[src/rtl/snes_wrapper.sv]
// SNES gamepad poller: drives latch/clock, captures 16 serial bits per frame and publishes
// the six game buttons plus Start as registered, frame-atomic outputs.
module snes_wrapper #(
  parameter int unsigned LATCH_CYCLES = 600,
  parameter int unsigned HALF_CYCLES  = 300,
  parameter int unsigned POLL_CYCLES  = 833333
) (
  input  logic       clk,
  input  logic       reset,
  input  logic       serial_data,
  output logic       snes_clk,
  output logic       data_latch,
  output logic [5:0] output_data,
  output logic       testLED
);

  localparam int unsigned TW = $clog2(POLL_CYCLES);
  localparam int unsigned PW = $clog2(2 * HALF_CYCLES);

  localparam logic [TW-1:0] TLast   = TW'(POLL_CYCLES - 1);
  localparam logic [TW-1:0] TBits   = TW'(LATCH_CYCLES);
  localparam logic [TW-1:0] TIdle   = TW'(LATCH_CYCLES + 32 * HALF_CYCLES);
  localparam logic [PW-1:0] PLast   = PW'(2 * HALF_CYCLES - 1);
  localparam logic [PW-1:0] PSample = PW'(HALF_CYCLES - 1);
  localparam logic [PW-1:0] PHigh   = PW'(HALF_CYCLES);

  logic          r_run;
  logic [TW-1:0] r_t;
  logic [PW-1:0] r_ph;
  logic [3:0]    r_k;
  // [0]=Up [1]=Down [2]=Left [3]=Right [4]=A [5]=B [6]=Start, active high
  logic [6:0]    r_btn;

  logic [TW-1:0] w_t_next;
  logic [PW-1:0] w_ph_next;
  logic          w_bits_next;
  logic          w_sample;

  always_comb begin
    w_t_next = '0;
    if (r_run && (r_t != TLast)) begin
      w_t_next = r_t + TW'(1);
    end
    w_ph_next = '0;
    if ((w_t_next != TBits) && (r_ph != PLast)) begin
      w_ph_next = r_ph + PW'(1);
    end
    w_bits_next = (w_t_next >= TBits) && (w_t_next < TIdle);
    // Last cycle of a low phase: the pad output has settled since the previous rising edge.
    w_sample = r_run && (r_t >= TBits) && (r_t < TIdle) && (r_ph == PSample);
  end

  always_ff @(posedge clk) begin
    if (reset) begin
      r_run       <= 1'b0;
      r_t         <= '0;
      r_ph        <= '0;
      r_k         <= '0;
      r_btn       <= '0;
      data_latch  <= 1'b0;
      snes_clk    <= 1'b1;
      output_data <= '0;
      testLED     <= 1'b0;
    end else begin
      r_run      <= 1'b1;
      r_t        <= w_t_next;
      r_ph       <= w_ph_next;
      data_latch <= (w_t_next < TBits);
      snes_clk   <= !(w_bits_next && (w_ph_next < PHigh));
      if (w_t_next == TBits) begin
        r_k <= '0;
      end else if (w_sample) begin
        r_k <= r_k + 4'd1;
      end
      if (w_sample) begin
        case (r_k)
          4'd0:    r_btn[5] <= ~serial_data;
          4'd3:    r_btn[6] <= ~serial_data;
          4'd4:    r_btn[0] <= ~serial_data;
          4'd5:    r_btn[1] <= ~serial_data;
          4'd6:    r_btn[2] <= ~serial_data;
          4'd7:    r_btn[3] <= ~serial_data;
          4'd8:    r_btn[4] <= ~serial_data;
          default: ;
        endcase
      end
      if (w_t_next == TIdle) begin
        output_data <= r_btn[5:0];
        testLED     <= r_btn[6];
      end
    end
  end

endmodule

[config.mk]
export PLATFORM = asap7
export DESIGN_NAME = snes_wrapper
export DESIGN_NICKNAME = d
export VERILOG_FILES = /design/src/rtl/snes_wrapper.sv
export SDC_FILE = /design/constraint.sdc
export NUM_CORES = 1
export LEC_CHECK = 0
export BUFFER_PORTS_ARGS = -buffer_cell BUFx2_ASAP7_75t_R
export CAP_MARGIN = 25
export CORE_MARGIN = 2.5
export CORE_UTILIZATION = 45
export CORNER = BC
export DETAILED_ROUTE_END_ITERATION = 7
export HOLD_SLACK_MARGIN = 3.0
export PLACE_DENSITY = 0.61
export SLEW_MARGIN = 20
export SYNTH_ARGS = -nofsm -noshare
export SYNTH_HDL_FRONTEND = slang
export SYNTH_SLANG_ARGS = --single-unit
[constraint.sdc]
# times in ps, capacitances in fF
create_clock -name clk -period 360 [get_ports clk]
set_clock_uncertainty 5 [all_clocks]
set_input_delay 18 -clock clk [delete_from_list [all_inputs] [get_ports clk]]
set_output_delay 18 -clock clk [all_outputs]
set_load 1 [all_outputs]
==> results_dict.tcl, run 1 <==
set metrics [dict create \
    chipHeight_um 14.54 \
    drive_above_1_share 0.2853 \
    p_per_area_mw_per_mm2 8476 \
    tns_ps 0 \
    antennaDiodeCount 0 \
    route.m3.wl_um 305 \
    cts_resized 0 \
    first_pass_iters 4 \
    swShare 0.2287 \
    p_sw_mw 0.08494 \
    area_growth_pct 6.938 \
    dieArea_um2 211.5 \
    drc_errors 0 \
    cp-end-kind "register" \
    clock_sinks 51 \
    gr-max-usage-layer "M2" \
    worstPathBufferInverterCount 0 \
    critPathRequiredTime_ps 389 \
    hp-class "primary input to register" \
    fin_nets 328 \
    syn_area_um2 40.98 \
    grt_max_degree 26 \
    die_x_um 14.54 \
    avgViaCountPerCell 6.868 \
    drv_slew 0 \
    yosys-top-cells-area "DFFHQNx1 36%, AND3x1 7.7%, NAND2x1 4.5%" \
    coreArea_um2 87.25 \
    cts-buffers-inserted 5 \
    grt.overflow.total 0 \
    wl_per_cell_um 1.759 \
    io_pins 12 \
    arrival_ps 334 \
    syn_avg_cell_area_um2 0.1297 \
    whs_ps 9.975 \
    path_max_fanout 12 \
    slowest_delay_ps 64 \
    totalWireLength_um 693 \
    path_class "register to register" \
    grt_pass1_vias 2499 \
    n_fill_cell 463 \
    clk_pin_slew_ps 37 \
    cpMaxStageDelayCell "DFFHQNx1" \
    m2_usage 0.09977 \
    grt_pass1_wl_mm 1.162 \
    vias 2706 \
    synth_top_cell_by_area "DFFHQNx1" \
    rsz0062_at_grt "no" \
    critPathLaunchType "register" \
    cts_root_buffer "BUFx2" \
    cts_tree "done" \
    wl_m2_um 328 \
    clock_latency_ps 44 \
    worstPathCellList "OR4x2 > OR3x2 > OR3x1 > AO221x1 > AOI211x1 > OA211x2" \
    ant_nets 0 \
    ys_warn_count 1 \
    cts-htree-levels 2 \
    max_freq_mhz 3288 \
    synth.yosys.seq_area_share 0.3629 \
    syn_inst 316 \
    gp_congestion 0.5788 \
    worstMarginPinSlew_ps 124.5 \
    max_slew_margin 0.6109 \
    wl_m4_um 48 \
    total_leakage_power_nw 27.42 \
    power_frac_clock 0.375 \
    maxCapViolCount 0 \
    power_mw 0.3715 \
    intPower_mw 0.2865 \
    synth-seq-cells 51 \
    cts_setup_buffers 0 \
    cpLargestDelayFamily "compound AO/OA/AOI/OAI gates" \
    yosysUniqueCellTypes 34 \
    final_util 0.5023 \
    min_period_ps 304.1 \
    row_count 34 \
    fin_crit_sh 0.8448 \
    status "complete, no violations" \
    synth_top_area_share 0.3629 \
    grt_util_m4 0.01266 \
    hold_viol_final 0 \
    syn_nets 319 \
    peakVddDrop_v 0.002810 \
    drt_iter0_drc 77 \
    pwr-share-seq 0.585 \
    gr-usage-m3 0.07481 \
    dp_hpwl_um 523.2 \
    final-setup-viol-count 0 \
    portBuffers 11 \
    track_usage 0.04032 \
    start_util 0.4697 \
    clock_path_buffers 2 \
    combPwrFrac 0.040 \
]
-- registers in the layout, indices dropped and copies added, names as in the netlist --
register and count:
r_t 20, r_ph 10, r_btn 7, output_data 6
r_k 4, data_latch 1, r_run 1, snes_clk 1
testLED 1
-- cells in the mapped netlist --
cell type	instances
AND3x1	36
OR4x2	2
XOR2x2	6
BUFx4f	2
OAI21x1	7
OR3x1	17
NAND2x1	21
BUFx3	1
NOR3x1	2
AOI211x1	6
AND5x1	9
DFFHQNx1	51
AOI21x1	5
OR4x1	10
BUFx2	9
OR5x1	3
AND2x2	15
AO31x2	1
AO221x1	2
AO22x1	1
BUFx6f	3
OR2x2	7
NOR2x1	12
OA21x2	12
OA31x2	1
OA211x2	12
AO21x1	6
XNOR2x2	8
AND4x1	9
OA22x2	1
NAND3x1	3
OR3x2	1
INVx1	33
AO211x2	2
-- through the flow --
step	area, µm²	setup slack (ps)	instances
final	43.83	55.89	394
after global placement	42.44	65.91	381
after global routing	43.83	48.22	394
after CTS	43.83	58.62	394
after floorplan	40.98	91.62	316
after detailed placement	42.44	60.61	381
-- worst reg2reg max path: cells and delay by family (launching register included) --
family | cells | stage delay, ps
compound gates | 3 | 114
simple gates | 3 | 112
flops | 1 | 64
-- power groups by stage --
stage / Sequential (mW) / Combinational (mW) / Clock [mW]
2_1_floorplan: 0.225 / 0.0137 / 0
3_3_place_gp: 0.226 / 0.0141 / 0
3_5_place_dp: 0.226 / 0.0139 / 0
4_1_cts: 0.217 / 0.0149 / 0.142
5_1_grt: 0.218 / 0.0157 / 0.147
6_report: 0.217 / 0.0149 / 0.139
-- metal layers --
layer	vias up	share of wire
M1	1138	-
M2	1445	0.47
M3	116	0.44
M4	7	0.069
M5	0	0.014
M6	0	0
M7	-	0
-- cell families after synthesis --
family                    after synthesis  synth area share
and+or+nand+nor                       147            0.3397
xor gates and xnor gates               14           0.05478
buffers and inverters                  48           0.06973
AOI/OAI and AO/OA                      56            0.1729
DFF                                    51            0.3629
-- final cells by class --
| type | instances | area, µm² | area share |
|---|---|---|---|
| timing repair buffer | 17 | 1.254 | 0.02861 |
| multi-input combinational | 217 | 23.26 | 0.5306 |
| tap | 68 | 1.983 | 0.04524 |
| sequential | 51 | 14.87 | 0.3393 |
| inverter | 33 | 1.443 | 0.03293 |
| clock buffer | 7 | 0.9185 | 0.02096 |
| clock inverter | 1 | 0.1021 | 0.002329 |
-- what timing repair did --
action / CTS / global route
hold endpoints to repair: 7 / 0
hold buffers: 5 / 0
setup endpoints to repair: 0 / 0
-- final timing paths --
check	cells after the start	slack (ps)	from	end
hold / removal	4	10	serial_data	r_btn[0]
hold reg to reg	1	38	r_btn[2]	r_btn[2]
setup / recovery	6	56	r_t[5]	output_data[5]
setup reg to reg	6	56	r_t[5]	output_data[5]
-- placed cells by master, fill, tap and decap left out, types with 9 or more instances in the layout --
master     n
DFFHQNx1  51
INVx1     33
NAND2x1   21
AND5x1     9
NOR2x1    12
AND4x1     9
BUFx2     21
AND2x2    15
AND3x1    36
OA21x2    12
OA211x2   12
OR4x1     10
OR3x1     17
Power figures use the tool's default switching activity.
==> run 2: changes to the inputs <==
--- a/config.mk
+++ b/config.mk
@@ -12,7 +12,7 @@
 export CORNER = BC
 export DETAILED_ROUTE_END_ITERATION = 7
 export HOLD_SLACK_MARGIN = 3.0
-export PLACE_DENSITY = 0.61
+export PLACE_DENSITY = 0.64
 export SLEW_MARGIN = 20
 export SYNTH_ARGS = -nofsm -noshare
 export SYNTH_HDL_FRONTEND = slang
==> constraint.sdc (replaced) <==
# times in ps, capacitances in fF
create_clock -name clk -period 244 [get_ports clk]
set_clock_uncertainty 5 [all_clocks]
set_input_delay 12.2 -clock clk [delete_from_list [all_inputs] [get_ports clk]]
set_output_delay 12.2 -clock clk [all_outputs]
set_load 1 [all_outputs]
==> run 2 against run 1 <==
Against the previous run:
- the flow now finishes with violations (setup timing)
- critical path type unchanged
- via count grew 8.2%
- register-to-register slack worse by 61 ps
- core utilization grew 5.6 points
- die area stayed put
- highest routed layer unchanged
- sequential power increased by 47%
- combinational power grew 120%
- hold slack improved by 2.8 ps
- final cell count is 14% higher
- sequential cell count stayed put
- clock-buffer cell count shrank 2
- first-iteration DRC count grew 36%
- clock power grew 10%
==> results_dict.tcl, run 2 (same netlist as run 1, synthesis figures left out) <==
set metrics [dict create \
    cpLargestDelayFamily "simple AND/OR/NAND/NOR gates" \
    cts-buffers-inserted 5 \
    clock_path_buffers 2 \
    dp_hpwl_um 577.3 \
    coreArea_um2 87.25 \
    start_util 0.4697 \
    worstPathBufferInverterCount 1 \
    wl_per_cell_um 1.643 \
    cts_root_buffer "BUFx2" \
    final-setup-viol-count 17 \
    final_cell_mix "51 x DFFHQNx1, 51 x BUFx3, 36 x AND3x1" \
    holdPathStages 5 \
    critPathLaunchType "register" \
    worstRegToRegCells 8 \
    io_pins 12 \
    p_sw_mw 0.1325 \
    cts_tree "done" \
    min_period_ps 249.5 \
    hold_viol_final 0 \
    rsz0062_at_grt "yes" \
    swShare 0.2629 \
    total_leakage_power_nw 34.63 \
    avgViaCountPerCell 6.533 \
    r2r_setup_slack_ps -6 \
    pwr-share-seq 0.632 \
    area_growth_pct 18.78 \
    setup_ws_ps -5.524 \
    row_count 34 \
    p_per_area_mw_per_mm2 10350 \
    maxCapViolCount 0 \
    chipHeight_um 14.54 \
    grt.overflow.total 0 \
    hp-class "primary input to register" \
    tns_ps -41.12 \
    max_freq_mhz 4008 \
    combPwrFrac 0.065 \
    fin_crit_sh 1.023 \
    gp_congestion 0.5815 \
    arrival_ps 281 \
    largest_reg_flops 20 \
    portBuffers 11 \
    path_max_fanout 6 \
    track_usage 0.04310 \
    whs_ps 12.76 \
    first_pass_iters 3 \
    peakVddDrop_v 0.003057 \
    die_x_um 14.54 \
    worstPathCellList "OR4x2 > OR3x2 > OR3x1 > AO221x1 > BUFx3 > AO211x2 > NAND2x1 > OA211x2" \
    dieArea_um2 211.5 \
    drive_above_1_share 0.3947 \
    vias 2927 \
    grt_pass1_wl_mm 1.242 \
    r2r-end "output_data[0]" \
    antennaDiodeCount 0 \
    drt_iter0_drc 105 \
    biggestRegsByFlops "r_t: 20 flops, r_ph: 10 flops, r_btn: 7 flops" \
    ant_nets 0 \
    clk_pin_slew_ps 39 \
    max_slew_margin 0.8129 \
    cpMaxStageDelayCell "DFFHQNx1" \
    clock_latency_ps 44 \
    path_class "register to register" \
    totalWireLength_um 736 \
    power_frac_clock 0.303 \
    intPower_mw 0.3715 \
    worstMarginPinSlew_ps 59.86 \
    min_from "reset" \
    status "finished with violations" \
    cts-htree-levels 2 \
    cp-end-kind "register" \
    slowest_delay_ps 49 \
    largest-register "r_t" \
    fin_nets 382 \
    hold_path_end "r_btn[2]" \
    critPathRequiredTime_ps 275 \
    power_mw 0.5040 \
    violations "setup timing" \
    drc_errors 0 \
    grt_max_degree 22 \
    reg2reg_from "r_t[1]" \
    grt_pass1_vias 2617 \
    preCtsSetupSlack_ps -6.960 \
    drv_slew 0 \
    final_util 0.5580 \
    clock_sinks 51 \
]
[run 2: per-stage QoR]
step | cell area (µm²) | cells
after CTS | 48.25 | 443
after floorplan | 41.33 | 316
after global routing | 48.68 | 448
after global placement | 46.70 | 426
after detailed placement | 46.70 | 426
final | 48.68 | 448
[run 2: worst register-to-register path: cells and delay by family (launching register included)]
family,cells,stage delay [ps]
buffers and inverters,1,16
DFF,1,49
and+or+nand+nor,4,108
AOI/OAI and AO/OA,3,65
[run 2: how the worst max path moves through the flow]
stage | from | end | cells after the start
5_1_grt | r_t[1] | output_data[0] | 8
6_report | r_t[1] | output_data[0] | 8
4_1_cts | r_t[1] | output_data[5] | 8
2_1_floorplan | r_t[0] | output_data[3] | 10
3_5_place_dp | r_t[1] | r_ph[3] | 7
3_3_place_gp | r_t[0] | output_data[4] | 8
[run 2: timing repair]
action / CTS / global route
setup buffers: 1 / 5
hold buffers: 7 / 0
gates resized for setup: 1 / 0
setup endpoints to repair: 18 / 22
hold endpoints to repair: 9 / 0
pin swaps: 12 / 9
gates cloned: 1 / 0
[run 2: layout make-up]
type	instances	area, µm²
Tap cell	68	1.983
Fill cell	465	38.56
Sequential cell	51	14.87
Clock inverter	3	0.2916
Timing Repair Buffer	70	5.919
Inverter	33	1.443
Clock buffer	5	0.3645
Multi-Input combinational cell	218	23.81
[run 2: power groups by stage]
| stage | combinational, mW | clock [mW] | sequential (mW) |
|---|---|---|---|
| 5_1_grt | 0.0344 | 0.165 | 0.319 |
| 3_5_place_dp | 0.0300 | 0 | 0.331 |
| 3_3_place_gp | 0.0299 | 0 | 0.331 |
| 4_1_cts | 0.0328 | 0.157 | 0.319 |
| 2_1_floorplan | 0.0219 | 0 | 0.332 |
| 6_report | 0.0326 | 0.153 | 0.319 |
[run 2: routing by layer]
metal,GRT usage,wire [µm]
M6,0,0
M5,0.008153,10
M4,0.01006,49
M3,0.07875,328
M7,0,0
M2,0.1114,348
==> run 3: changes to the inputs <==
--- a/config.mk
+++ b/config.mk
@@ -12,7 +12,9 @@
 export CORNER = BC
 export DETAILED_ROUTE_END_ITERATION = 7
 export HOLD_SLACK_MARGIN = 3.0
-export PLACE_DENSITY = 0.64
+export PLACE_DENSITY = 0.66
+export RECOVER_POWER = 25
+export SETUP_SLACK_MARGIN = 10.0
 export SLEW_MARGIN = 20
 export SYNTH_ARGS = -nofsm -noshare
 export SYNTH_HDL_FRONTEND = slang
==> run 3 against run 2 <==
Against the previous run:
- the flow still finishes with violations (setup timing)
- wire length is 2.7% higher
- maximum frequency is 0.53% higher
- combinational power is 2% lower
- final cell count is 0.89% higher
- clock-buffer cell count is 1 higher
- largest power group unchanged
- core utilization is 1.3 points higher
- sequential power hardly changed
==> results_dict.tcl, run 3 (same netlist as run 1, synthesis figures left out) <==
set metrics [dict create \
    cts_tree "done" \
    worstPathBufferInverterCount 1 \
    drc_errors 0 \
    arrival_ps 278 \
    grt_pass1_wl_mm 1.230 \
    instances_no_fill 452 \
    coreArea_um2 87.25 \
    grt_max_degree 16 \
    drv_slew 0 \
    vias 3001 \
    ant_nets 0 \
    reg2reg_from "r_t[5]" \
    path_max_fanout 6 \
    critPathRequiredTime_ps 274 \
    largest_reg_flops 20 \
    n_fill_cell 480 \
    final-setup-viol-count 9 \
    path_class "register to register" \
    clock_path_buffers 2 \
    dieArea_um2 211.5 \
    hp-class "primary input to register" \
    p_per_area_mw_per_mm2 10280 \
    cts-htree-levels 2 \
    final_cell_mix "56 x BUFx3, 50 x DFFHQNx1, 35 x AND3x1" \
    gp_congestion 0.5861 \
    track_usage 0.04322 \
    worstRegToRegCells 8 \
    antennaDiodeCount 0 \
    first_pass_iters 4 \
    portBuffers 11 \
    violations "setup timing" \
    cp.depth 8 \
    final-seq-area_um2 14.89 \
    worstMarginPinSlew_ps 65.02 \
    maxCapViolCount 0 \
    stdcell_area_um2 49.85 \
    biggestRegsByFlops "r_t: 20 flops, r_ph: 10 flops, r_btn: 7 flops" \
    placed_area_um2 46.96 \
    r2r_setup_slack_ps -4 \
    min_period_ps 248.2 \
    crit_end "output_data[0]" \
    slowest_delay_ps 47 \
    max_freq_mhz 4029 \
    wl_per_cell_um 1.673 \
    clk_pin_slew_ps 33 \
    area_growth_pct 21.63 \
    peakVddDrop_v 0.004146 \
    cts_root_buffer "BUFx2" \
    grt.overflow.total 0 \
    r2r-end "output_data[0]" \
    status "finished with violations" \
    rsz0062_at_grt "yes" \
    cpMaxStageDelayCell "DFFHQNx1" \
    cp-end-kind "register" \
    worstPathCellList "OR4x2 > OR3x2 > OR3x1 > AO221x1 > BUFx3 > AO211x2 > NAND2x1 > OA211x2" \
    cpLargestDelayFamily "simple AND/OR/NAND/NOR gates" \
    grt_pass1_vias 2636 \
    route.m3.wl_um 359 \
    min_from "serial_data" \
    final_util 0.5714 \
    start_util 0.4697 \
    dp_cells 427 \
    totalWireLength_um 756 \
    max_slew_margin 0.7968 \
    multi_input_area_um2 24.33 \
    dp_hpwl_um 581.1 \
    fin_crit_sh 1.017 \
    avgViaCountPerCell 6.639 \
    cts-buffers-inserted 5 \
    fin_nets 387 \
    wl_m2_um 327 \
    crit_start "r_t[5]" \
    layout.cells.most_common "BUFx3" \
    chipHeight_um 14.54 \
    die_x_um 14.54 \
    clock_latency_ps 44 \
    drive_above_1_share 0.4115 \
    total_leakage_power_nw 36.35 \
    wl_m4_um 59 \
    drt_iter0_drc 80 \
    setup_ws_ps -4.201 \
    clock_sinks 51 \
    row_count 34 \
    critPathLaunchType "register" \
    io_pins 12 \
    hold_viol_final 0 \
    largest-register "r_t" \
]
-- run 3: cell types whose count changed in the layout (fill, tap and decap cells not counted), moves of 2 or more --
cell	change
BUFx2	-2
BUFx6f	+2
BUFx3	+5
AND5x2	+2
AND5x1	-2
-- run 3: cell type report --
type                    instances  area share
multi-input cells             218      0.4882
flip-flops and latches         51      0.2986
repair buffers                 75      0.1304
well taps                      68     0.03978
inverters                      33     0.02896
clock buffers                   6     0.01199
clock inverters                 1    0.002047
-- run 3: worst min path at each step --
stage	endpoint	cells after the start
floorplan	r_btn[0]	2
global placement	r_btn[2]	2
detailed placement	r_btn[2]	2
CTS	r_btn[0]	4
global route	r_btn[0]	4
finish	r_btn[0]	4
-- run 3: per-stage QoR --
stage	hold slack (ps)	setup slack (ps)	setup TNS (ps)	total power, mW
after floorplan	23.34	-21.86	-208.8	0.3539
after global placement	26.61	-4.564	-25.54	0.3596
after detailed placement	26.62	-6.752	-73.21	0.3597
after CTS	4.848	-0.6402	-0.6402	0.5145
after global routing	5.676	-7.830	-98.02	0.5248
final	6.372	-4.201	-19.02	0.5127
-- run 3: where the power goes --
part	leakage, nW	switching (mW)	internal (mW)	total, mW
combinational	27.4	0.0164	0.0157	0.0321
clock	0.527	0.102	0.0600	0.162
sequential	8.38	0.00237	0.316	0.318
total	36.3	0.121	0.392	0.513
-- run 3: metal layers --
layer | share of wire | global-route usage | up-vias
M3 | 0.47 | 0.08453 | 137
M6 | 0 | 0 | 0
M2 | 0.43 | 0.1038 | 1595
M1 | - | - | 1258
M7 | 0 | 0 | -
M4 | 0.078 | 0.01173 | 11
M5 | 0.013 | 0.008153 | 0
-- run 3: what timing repair did --
item | 4_1_cts | 5_1_grt
hold endpoints to repair | 8 | 0
gates resized for setup | 4 | 4
setup buffers | 7 | 5
hold buffers | 5 | 0
pin swaps | 14 | 20
endpoints found under the setup margin | 23 | 29
gates cloned | 1 | 0
-- run 3: worst reg2reg max path, stage delays in order (launching register included) --
cell,delay [ps]
DFFHQNx1,47
OR4x2,39
OR3x2,34
OR3x1,27
AO221x1,27
BUFx3,16
AO211x2,18
NAND2x1,7
OA211x2,20
